[src/rtl/constraint_sample_driver.sv]
// Pseudo-random candidate generator feeding a combinational constraint checker;
// accepted candidates are streamed out on a valid/ready sample interface.
module constraint_sample_driver #(
  parameter int unsigned VEC_W     = 185,
  parameter logic [31:0] SEED      = 32'h1ACE_B00C,
  parameter int unsigned MAX_TRIES = 4096
) (
  input  logic              clk,
  input  logic              rst,
  input  logic              start,
  input  logic [15:0]       n_samples,
  output logic [VEC_W-1:0]  cand_o,
  input  logic              sat_i,
  output logic              sample_valid,
  input  logic              sample_ready,
  output logic [VEC_W-1:0]  sample_data,
  output logic              busy,
  output logic              done,
  output logic              fail,
  output logic [31:0]       tries
);

  localparam int unsigned L          = (VEC_W + 31) / 32;
  localparam logic [31:0] TAPS       = 32'h8020_0003;
  localparam logic [31:0] REJECT_MAX = 32'(MAX_TRIES - 1);

  typedef enum logic [1:0] {IDLE, GEN, HOLD, DONE} state_t;

  state_t      state, state_next;
  logic [31:0] lfsr [L];
  logic [31:0] rejects;
  logic [15:0] delivered;
  logic [15:0] requested;
  logic        start_ok;
  logic        handshake;

  function automatic logic [31:0] seed_of(input int unsigned i);
    logic [31:0] s;
    s = SEED ^ (32'(i) * 32'h9E37_79B9);
    return (s == '0) ? 32'd1 : s;
  endfunction

  function automatic logic [31:0] lfsr_step(input logic [31:0] s);
    return (s >> 1) ^ (s[0] ? TAPS : '0);
  endfunction

  // Last LFSR may be only partially visible when VEC_W is not a multiple of 32.
  for (genvar i = 0; i < L; i++) begin : g_cand
    if ((i + 1) * 32 <= VEC_W) begin : g_full
      assign cand_o[i*32 +: 32] = lfsr[i];
    end else begin : g_part
      assign cand_o[VEC_W-1:i*32] = lfsr[i][VEC_W-1-i*32:0];
    end
  end

  assign start_ok  = ((state == IDLE) || (state == DONE)) && start;
  assign handshake = (state == HOLD) && sample_ready;

  always_ff @(posedge clk or posedge rst) begin
    if (rst) state <= IDLE;
    else     state <= state_next;
  end

  always_comb begin
    state_next = state;
    case (state)
      IDLE, DONE: begin
        if (start) state_next = (n_samples == '0) ? DONE : GEN;
      end
      GEN: begin
        if (sat_i)                    state_next = HOLD;
        else if (rejects == REJECT_MAX) state_next = DONE;
      end
      HOLD: begin
        if (sample_ready) state_next = (delivered + 16'd1 == requested) ? DONE : GEN;
      end
      default: state_next = IDLE;
    endcase
  end

  always_comb begin
    busy         = (state == GEN) || (state == HOLD);
    done         = (state == DONE);
    sample_valid = (state == HOLD);
  end

  always_ff @(posedge clk or posedge rst) begin
    if (rst) begin
      for (int unsigned i = 0; i < L; i++) lfsr[i] <= seed_of(i);
      sample_data <= '0;
      tries       <= '0;
      rejects     <= '0;
      delivered   <= '0;
      requested   <= '0;
      fail        <= 1'b0;
    end else begin
      if (start_ok) begin
        requested <= n_samples;
        tries     <= '0;
        rejects   <= '0;
        delivered <= '0;
        fail      <= 1'b0;
      end
      if (state == GEN) begin
        if (tries != '1) tries <= tries + 32'd1;
        if (sat_i) begin
          sample_data <= cand_o;
          rejects     <= '0;
        end else if (rejects == REJECT_MAX) begin
          fail <= 1'b1;
        end else begin
          rejects <= rejects + 32'd1;
          for (int unsigned i = 0; i < L; i++) lfsr[i] <= lfsr_step(lfsr[i]);
        end
      end
      if (handshake) begin
        delivered <= delivered + 16'd1;
        for (int unsigned i = 0; i < L; i++) lfsr[i] <= lfsr_step(lfsr[i]);
      end
    end
  end

endmodule
[config.mk]
export PLATFORM = asap7
export DESIGN_NAME = constraint_sample_driver
export DESIGN_NICKNAME = d
export VERILOG_FILES = /design/src/rtl/constraint_sample_driver.sv
export SDC_FILE = /design/constraint.sdc
export NUM_CORES = 1
export LEC_CHECK = 0
export BUFFER_PORTS_ARGS = -buffer_cell BUFx2_ASAP7_75t_R
export CAP_MARGIN = 20
export CORE_MARGIN = 3
export CORE_UTILIZATION = 43
export CORNER = WC
export DETAILED_ROUTE_END_ITERATION = 10
export GPL_TIMING_DRIVEN = 0
export HOLD_SLACK_MARGIN = 10.0
export RECOVER_POWER = 50
export SYNTH_ARGS = -nofsm -noshare
export SYNTH_HDL_FRONTEND = slang
export SYNTH_SLANG_ARGS = --single-unit
[constraint.sdc]
# times in ps, capacitances in fF
create_clock -name clk -period 3930 [get_ports clk]
set_input_delay 196.5 -clock clk [delete_from_list [all_inputs] [get_ports clk]]
set_output_delay 196.5 -clock clk [all_outputs]
set_load 3 [all_outputs]
==> results by group, run 1 <==
Timing
  – RSZ-0062 raised after global routing: no
  – Max Clock Freq: around 1.1 GHz
  – Hold slack: 70.8 ps
  – Max Transition Viols Final: 26
  – Min setup slack post-route: 2990 ps
  – Final Hold Vio Count: 0
  – Final worst-path cycle share: 23.9%
  – Clock Skew: 16.9 ps
  – Tmin final: 940 ps
  – Relative slew slack: -12.7%
  – Final setup vio count: 0
  – Worst-margin pin slew: 361 ps
  – Setup tns final: 0 ps

Clock network
  – Skew-Pair Late Insertion Delay: about 150 ps
  – Clock buffer depth: 3
  – Clock-pin slew on the worst setup and hold paths: 23 ps
  – H-tree levels: 1
  – CTS resizes: 0
  – Root Buffer: BUFx8
  – CTS sink cnt: 476
  – CTS Buf Count: 29
  – # hold bufs at CTS: 0
  – Setup bufs post-CTS: 0
  – CTS tree: done

Run
  – Max-Cap Viols: 0

Run status
  – Violated checks: max-slew violations
  – Status: finished with violations

Drt
  – DR vias: 25119
  – Final WL: 9570 µm
  – Initial DRC Count: 601
  – Residual DRC: 0
  – DR WL/cell: approximately 2.6 µm
  – Vias/cell: 6.86
  – ANT nets after route: 0
  – Drt first pass iters: 4

Floorplanning
  – Die Width: ~34 µm
  – Initial core utilization: 43.7%
  – Row count: 103
  – I/O pin total: 427
  – Die area: 1170 µm²
  – CORE AREA: 782 µm²
  – DIE HEIGHT: 34.2 µm

Logic synthesis
  – Yosys cell types: 33
  – Post-Syn Area: ~340 µm²
  – Gate count after technology mapping: 2437
  – Yosys top cell by area: DFFASRHQNx1
  – Yosys warns: 1
  – FF+latch count, synth: 476
  – Ranking of synthesized cells by area: DFFASRHQNx1, OA21x2, AO21x1, BUFx2, INVx1
  – Top cell type's share of synthesized area: 52.8%
  – Share of the yosys chip area belonging to registers: 52.8%
  – Syn Area/Cell: between 0.1 and 0.15 µm²

Global route
  – GRT overflow: 0
  – First-pass GRT wire length: 14000 µm
  – Total track usage: 9.49%
  – Vias in the first global route: about 22000
  – Largest net degree at the start of global routing: 39

Placement
  – Placed cell area: 406 µm²
  – I/O Buffers: around 430
  – GP Congestion: 0.576
  – Pre-CTS setup slack: 3246 ps
  – Post-DP HPWL: approximately 7500 µm

Setup path
  – Critical Path Source Type: primary input
  – Required time of the worst setup path: 4046 ps
  – Worst setup path class: primary input to asynchronous set/reset pin
  – CP Max Fanout: 34
  – Critical path arrival: 1057 ps
  – Worst Setup End Kind: asynchronous set/reset pin
  – R2R depth: 9

Cells and area
  – Fill cell count: 4293
  – Multi-input logic area: 118 µm²
  – Final Cell Area: 415 µm²
  – Register area: 180 µm²
  – Ant. Diodes: 0
  – Final net count: 3404
  – Area Growth Syn to Fin: 21.3%
  – Final Util: between 50 and 60%
  – Share of layout cells above drive strength 1: 39.3%

Worst hold path
  – Min-Delay Path Depth: 1
  – Worst Hold Class: flop to flop

Power
  – P per Cell Area: 1400 nW/µm²
  – Peak supply drop: 675 µV
  – Leakage Power: 4290 nW
## cell type report
type                            instances  share of cell area [%]
Buffer                                327                    5.82
Tap cell                              258                    1.81
Sequential cell                       476                    43.5
Inverter                              432                    4.56
Timing Repair Buffer                  440                    7.73
Clock buffer                           45                    2.75
Clock inverter                          8                   0.260
Tie cell                              476                    5.02
Multi-Input combinational cell       1201                    28.5
## synthesized netlist by cell type, drive strengths merged
cell	count
AND4	10
BUF	327
AND2	41
XOR2	13
XNOR2	30
OA21	390
TIEHI	1
AOI22	1
AO21	261
OR2	18
AO22	1
NAND3	2
OR5	22
MAJ	3
NAND2	205
NOR3	3
AOI211	1
NOR2	34
OAI22	3
AND3	17
INV	432
OA211	20
OA22	2
OAI21	35
AND5	1
DFFASRHQN	476
AOI21	19
OR4	19
OR3	41
AO32	9
## where the power goes
| part | switching (mW) | internal (mW) | total [mW] |
|---|---|---|---|
| Clock | 0.0414 | 0.0487 | 0.0903 |
| Sequential | 0.0226 | 0.168 | 0.192 |
| Combinational | 0.161 | 0.134 | 0.298 |
| Total | 0.225 | 0.351 | 0.581 |
## worst max-delay path, stage by stage
cell   delay (ps)
BUFx2          24
INVx1         155
BUFx2         168
BUFx2         156
BUFx2         161
BUFx2         146
## metrics by stage
stage          std cells  power [mW]
3_5_place_dp        3610       0.496
2_1_floorplan       2912       0.419
6_report            3663       0.581
4_1_cts             3663       0.586
5_1_grt             3663       0.604
3_3_place_gp        3595       0.499
## registers in the layout, indices dropped and copies added, names as in the netlist
register     flops
tries           32
rejects         32
cand_o         185
lfsr             7
sample_data    185
state            2
requested       16
delivered       16
fail             1
## cells in the final DEF, fill, tap and decap left out, types with 13 or more instances in the layout
cell type,netlist,routed
XNOR2x2,30,30
OA211x2,20,20
TIEHIx1,1,476
XOR2x2,13,13
OR3x1,41,41
AND3x1,17,17
BUFx2,310,755
OR5x1,22,22
BUFx16f,0,26
NAND2x1,205,205
OR4x1,19,19
DFFASRHQNx1,476,476
NOR2x1,34,34
BUFx3,16,16
OA21x2,390,390
AND2x2,41,41
OR2x2,18,18
AO21x1,259,259
AOI21x1,19,19
OAI21x1,35,35
INVx1,432,432
## cells by family (layout without fill, tap and decap cells)
| family | after synthesis | after routing | share of synthesized area (%) |
|---|---|---|---|
| XOR/XNOR | 43 | 43 | 2.02 |
| adder cells (fa/ha/maj) | 3 | 3 | 0.115 |
| buffers and inverters | 759 | 1252 | 12.6 |
| flip-flops | 476 | 476 | 52.8 |
| AND/OR/NAND/NOR | 413 | 413 | 11.0 |
| other | 1 | 476 | 0.0128 |
| AO/OA/AOI/OAI | 742 | 742 | 21.5 |
## metal layers
| layer | share of wire, % | GRT usage (%) | routed length (µm) | up-vias |
|---|---|---|---|---|
| M5 | 4.2 | 2.03 | 399 | 2 |
| M1 | - | - | - | 8968 |
| M7 | 0 | 0 | 0 | - |
| M6 | 0 | 0 | 0 | 0 |
| M3 | 46 | 18.5 | 4390 | 1550 |
| M2 | 36 | 21.0 | 3430 | 14334 |
| M4 | 14 | 5.00 | 1350 | 265 |
## worst paths after layout
check | start | end | slack [ps]
setup / recovery | rst | cand_o[176] | 2990
hold / removal | lfsr[26] | lfsr[25] | 71
setup reg to reg | rejects[0] | cand_o[130] | 3243
hold reg to reg | lfsr[26] | lfsr[25] | 71
max in group clk | rejects[0] | cand_o[130] | 3243
min in group asynchronous | rst | sample_data[81] | 139
Power figures use the tool's default switching activity.
==> run 2: changes to the inputs <==
==> constraint.sdc (replaced) <==
# times in ps, capacitances in fF
create_clock -name clk -period 970 [get_ports clk]
set_input_delay 48.5 -clock clk [delete_from_list [all_inputs] [get_ports clk]]
set_output_delay 48.5 -clock clk [all_outputs]
set_load 3 [all_outputs]
==> results by group, run 2 (same netlist as run 1, synthesis figures left out) <==
Global route
  – First-pass GRT wire length: 14000 µm
  – Largest net degree at the start of global routing: 94
  – Vias in the first global route: 22851
  – GRT overflow: 0
  – Total track usage: 9.50%

Placement
  – I/O Buffers: 425
  – Placed cell area: 404 µm²
  – Dpl cells: 3600
  – Post-DP HPWL: 7430 µm
  – GP Congestion: 0.575

Power
  – Peak supply drop: 2740 µV
  – Clock share of power: 15.3%
  – Net Sw Frac: 39.0%
  – Internal: between 1 and 1.5 mW
  – P per Cell Area: 5590 nW/µm²
  – Tot Pwr: between 2 and 2.5 mW
  – Leakage Power: 4380 nW
  – Sequential power share: 33.0%
  – Combinational Power Share: around half
  – Net Sw Power: 0.918 mW

Setup path
  – CP delay by family, top: buffers and inverters
  – Crit path largest cell delay: 286 ps
  – Worst Setup End Kind: asynchronous set/reset pin
  – Sequence of cells on the critical path: BUFx2, BUFx2, BUFx2, BUFx2, INVx13, BUFx2, BUFx24, BUFx24
  – Critical Path Source Type: primary input
  – Required time of the worst setup path: ~1100 ps
  – CP Max Fanout: 93
  – Slowest library cell on the worst path: BUFx2
  – Worst setup path class: primary input to asynchronous set/reset pin
  – Most used cell along the critical path: BUFx2
  – Critical path arrival: 831 ps
  – Crit path buf inv count: 8

Timing
  – Max Transition Viols Final: 256
  – Max Clock Freq: 1.38 GHz
  – Hold slack: 23.6 ps
  – Final worst-path cycle share: between 70% and 80%
  – Final Hold Vio Count: 0
  – Relative slew slack: -131%
  – Clock Skew: between 15 and 20 ps
  – RSZ-0062 raised after global routing: no
  – Worst-margin pin slew: ~740 ps
  – Final setup vio count: 0
  – Tmin final: 725 ps

Floorplanning
  – Row count: between 100 and 150
  – Initial core utilization: 43.7%
  – CORE AREA: just under 800 µm²
  – I/O pin total: 427
  – Die Width: 34.2 µm
  – DIE HEIGHT: between 30 and 40 µm
  – Die area: about 1200 µm²

Drt
  – Drt first pass iters: 4
  – ANT nets after route: 0
  – Residual DRC: 0
  – Vias/cell: slightly below 7
  – Final WL: 9620 µm
  – Initial DRC Count: around 660
  – DR vias: roughly 25000
  – DR WL/cell: 2.58 µm

Clock network
  – CTS sink cnt: 476
  – Root Buffer: BUFx8
  – CTS Buf Count: 29
  – CTS tree: done
  – Clock-pin slew on the worst setup and hold paths: between 20 and 25 ps
  – Clock buffer depth: 3
  – Skew-Pair Late Insertion Delay: about 150 ps
  – H-tree levels: 1

Cells and area
  – Share of layout cells above drive strength 1: 40.5%
  – Most frequent cells in the layout: BUFx2, DFFASRHQNx1, TIEHIx1, INVx1, OA21x2
  – Fill cell count: between 4000 and 5000
  – Multi-input logic area: 118 µm²
  – Register area: 180 µm²
  – Area Growth Syn to Fin: 23.0%
  – Final net count: 3466
  – Ant. Diodes: 0
  – Fin cells: 3726
  – Most common cell after layout, fill and taps aside: BUFx2
  – Final Cell Area: approximately 420 µm²
  – Final Util: ~54%

Run
  – Max-Cap Viols: 0

Run status
  – Status: finished with violations
  – Violated checks: max-slew violations

Worst hold path
  – Worst Hold Class: primary input to flop
==> run 2: final cells by class <==
| cell class | instances | area share (%) |
|---|---|---|
| Sequential cell | 476 | 42.9 |
| Multi-Input combinational cell | 1201 | 28.2 |
| Timing Repair Buffer | 502 | 8.96 |
| Buffer | 327 | 5.74 |
| Tie cell | 476 | 4.95 |
| Inverter | 432 | 4.54 |
| Clock buffer | 41 | 2.58 |
| Tap cell | 258 | 1.79 |
| Clock inverter | 13 | 0.354 |
==> run 2: metrics by stage <==
stage                     setup WS (ps)  TNS (ps)
after floorplan                     134         0
after global routing                222         0
after global placement             -199    -14259
final                               245         0
after detailed placement            292         0
after CTS                           286         0
==> run 2: power groups by stage <==
stage / clock, mW / sequential (mW) / combinational [mW]
after CTS: 0.365 / 0.774 / 1.23
after global placement: 0 / 0.789 / 1.20
after detailed placement: 0 / 0.784 / 1.21
after global routing: 0.380 / 0.784 / 1.28
final: 0.360 / 0.775 / 1.21
after floorplan: 0 / 0.775 / 0.894
==> run 2: layer usage <==
metal / GRT usage, % / wire, µm / up-vias
M6: 0 / 0 / 0
M1: - / - / 9093
M2: 21.3 / 3480 / 14326
M7: 0 / 0 / -
M4: 4.75 / 1340 / 279
M3: 18.3 / 4370 / 1645
M5: 2.29 / 433 / 4
==> run 2: path summary, 6_finish.rpt <==
check | startpoint | to | slack [ps] | depth (start not counted)
worst max register to register | rejects[2] | cand_o[132] | 285 | 9
worst min register to register | lfsr[26] | lfsr[25] | 81 | 1
worst max-delay path | rst | cand_o[12] | 245 | 8
max in group clk | rejects[2] | cand_o[132] | 285 | 9
min in group asynchronous | rst | sample_data[109] | 144 | 6
worst min-delay path | start | requested[14] | 24 | 5
==> run 2: repair_timing <==
item	CTS	global route
setup buffers	0	0
setup endpoints to repair	0	0
endpoints found under the hold margin	116	0
hold buffers	72	0
==> run 2: worst register-to-register path, stage delays in order (launching register included) <==
cell and delay [ps]:
DFFASRHQNx1 120, OR5x1 79, BUFx3 40, OR5x1 95, NOR3x1 28, OA21x2 37, BUFx3 46, BUFx2 74
BUFx2 75, OA21x2 49
==> run 3: changes to the inputs <==
--- a/config.mk
+++ b/config.mk
@@ -5,6 +5,7 @@
 export SDC_FILE = /design/constraint.sdc
 export NUM_CORES = 1
 export LEC_CHECK = 0
+export ABC_AREA = 1
 export BUFFER_PORTS_ARGS = -buffer_cell BUFx2_ASAP7_75t_R
 export CAP_MARGIN = 20
 export CORE_MARGIN = 3
==> constraint.sdc (replaced) <==
# times in ps, capacitances in fF
create_clock -name clk -period 690 [get_ports clk]
set_input_delay 34.5 -clock clk [delete_from_list [all_inputs] [get_ports clk]]
set_output_delay 34.5 -clock clk [all_outputs]
set_load 3 [all_outputs]
==> results by group, run 3 <==
Global route
  – Total track usage: 9.18%
  – First-pass GRT wire length: ~14000 µm
  – Vias in the first global route: 22346
  – Largest net degree at the start of global routing: 99
  – GRT overflow: 0

Worst hold path
  – Worst Hold Class: primary input to flop

Clock network
  – H-tree levels: 1
  – Clock-pin slew on the worst setup and hold paths: 27 ps
  – Skew-Pair Late Insertion Delay: 146 ps
  – Clock buffer depth: 3
  – CTS sink cnt: 476
  – CTS tree: done
  – Root Buffer: BUFx8
  – CTS Buf Count: 28

Power
  – Internal: 1.72 mW
  – Net Sw Power: 1.24 mW
  – Combinational Power Share: between 40% and 50%
  – Sequential power share: between 30% and 40%
  – Leakage Power: 4480 nW
  – Clock share of power: 16.6%
  – P per Cell Area: 7070 nW/µm²
  – Net Sw Frac: 41.8%
  – Peak supply drop: 3360 µV

Cells and area
  – Register area: between 150 and 200 µm²
  – Multi-input logic area: 117 µm²
  – Most common cell after layout, fill and taps aside: BUFx2
  – Share of layout cells above drive strength 1: 27.0%
  – Final net count: around 3500
  – Area Growth Syn to Fin: 22.7%
  – Ant. Diodes: 0
  – Most frequent cells in the layout: BUFx2, INVx1, DFFASRHQNx1, TIEHIx1, NOR2x1
  – Fill cell count: 4391

Drt
  – Initial DRC Count: 405
  – DR vias: 24675
  – Drt first pass iters: 4
  – Final WL: 9270 µm
  – DR WL/cell: 2.45 µm
  – Residual DRC: 0
  – ANT nets after route: 0
  – Vias/cell: roughly 6.5

Placement
  – Post-DP HPWL: approximately 7000 µm
  – GP Congestion: a little under 0.6
  – I/O Buffers: 426

Setup path
  – Required time of the worst setup path: 808 ps
  – Critical Path Source Type: flop
  – CP Max Fanout: 10
  – Worst setup path class: flop to flop
  – R2r setup slk: slightly below 50 ps
  – Critical path arrival: 759 ps
  – Worst Setup End Kind: flop

Timing
  – Max Clock Freq: 1.56 GHz
  – Setup tns final: 0 ps
  – Final setup vio count: 0
  – Tmin final: 641 ps
  – Final worst-path cycle share: between 90% and 100%
  – Clock Skew: around 17 ps
  – Max Transition Viols Final: between 200 and 300
  – Relative slew slack: -102%
  – Final Hold Vio Count: 0
  – RSZ-0062 raised after global routing: no
  – Hold slack: 17.9 ps
  – Worst-margin pin slew: 646 ps

Run status
  – Violated checks: max-slew violations
  – Status: finished with violations

Floorplanning
  – I/O pin total: 427
  – Die Width: 34.2 µm
  – Die area: roughly 1200 µm²
  – Row count: 103
  – CORE AREA: 782 µm²
  – DIE HEIGHT: 34.2 µm
  – Initial core utilization: a little over two fifths

Logic synthesis
  – Top cell type's share of synthesized area: 52.8%
  – Yosys top cell by area: DFFASRHQNx1
  – Synth top cells by count: INVx1, DFFASRHQNx1, NOR2x1
  – Main synth FF type: DFFASRHQNx1
  – Ranking of synthesized cells by area: DFFASRHQNx1, NOR2x1, AO21x1, INVx1, BUFx2
  – FF+latch count, synth: ~480
  – Yosys cell types: 35
  – Yosys warns: 1
  – Post-Syn Area: 342 µm²
  – Share of the yosys chip area belonging to registers: between 50% and 60%
  – Most common cell in the netlist: INVx1
  – Gate count after technology mapping: approximately 2500
  – Asr flop ratio synth: 100%
  – Syn Area/Cell: 0.137 µm²

Run
  – Max-Cap Viols: 0
==> run 3: cell types whose count changed in the layout (fill, tap and decap cells not counted), moves of 23 or more <==
cell     previous run  this run
OR3x1              41        12
AO21x1            259       406
OA21x2            390        25
NAND2x1           205        73
AND3x1             17        56
XOR2x2             13        37
INVx1             431       490
AND2x2             41        18
NOR2x1             34       446
XNOR2x2            30         1
==> run 3: logic make-up after synthesis <==
family	count (synthesis)	share of synthesized area (%)
buffers and inverters	799	13.1
and+or+nand+nor	658	17.6
AOI/OAI and AO/OA	533	14.8
DFF	476	52.8
xor gates and xnor gates	38	1.78
other	1	0.0128
==> run 3: repair_timing <==
| action | 4_1_cts | 5_1_grt |
|---|---|---|
| setup buffers | 1 | 0 |
| setup endpoints to repair | 36 | 0 |
| endpoints found under the hold margin | 184 | 1 |
| hold buffers | 70 | 1 |
==> run 3: worst max-delay path, cell delays in order, from the launching register on <==
cell,delay [ps]
DFFASRHQNx1,121
NOR2x2,29
AND3x1,53
AND4x1,50
BUFx3,40
NAND2x1,26
OAI21x1,95
INVx3,59
AND2x2,61
NAND2x1,34
NAND2x1,23
OAI21x1,15
==> run 3: final cells by class <==
| cell class | count | share of cell area, % |
|---|---|---|
| Clock buffer | 44 | 2.66 |
| Timing Repair Buffer | 503 | 8.91 |
| Tie cell | 476 | 4.96 |
| Inverter | 493 | 5.23 |
| Buffer | 306 | 5.53 |
| Tap cell | 258 | 1.79 |
| Sequential cell | 476 | 43.0 |
| Multi-Input combinational cell | 1229 | 27.8 |
| Clock inverter | 7 | 0.139 |
==> run 3: final timing paths <==
check | depth (start not counted) | end | startpoint
min in group asynchronous | 6 | sample_data[75] | rst
max in group asynchronous | 8 | cand_o[180] | rst
min reg2reg | 1 | tries[3] | tries[3]
max | 11 | tries[29] | tries[0]
min | 6 | requested[3] | n_samples[3]
max reg2reg | 11 | tries[29] | tries[0]
==> run 3: stage by stage <==
stage / power [mW] / cells / setup WS, ps / utilization, % / cell area, µm²
finish: 2.97 / 3792 / 49.4 / 53.7 / 420
global route: 3.10 / 3792 / 20.4 / 53.7 / 420
CTS: 3.00 / 3791 / 43.5 / 53.8 / 421
detailed placement: 2.48 / 3669 / -2.51 / 51.6 / 404
global placement: 2.48 / 3664 / -271 / 51.3 / 401
floorplan: 2.05 / 2980 / 23.3 / - / 363
==> run 3: power groups by stage <==
stage          Combinational (mW)  Sequential, mW  Clock, mW
2_1_floorplan                1.06           0.987          0
3_3_place_gp                 1.47            1.01          0
3_5_place_dp                 1.48            1.01          0
4_1_cts                      1.50           0.999      0.500
5_1_grt                      1.56            1.01      0.519
6_report                     1.48           0.999      0.491
==> run 3: layer usage <==
| layer | track usage, % | wire [µm] |
|---|---|---|
| M7 | 0 | 0 |
| M6 | 0 | 0 |
| M5 | 1.93 | 344 |
| M4 | 4.10 | 1140 |
| M3 | 18.2 | 4340 |
| M2 | 20.7 | 3440 |
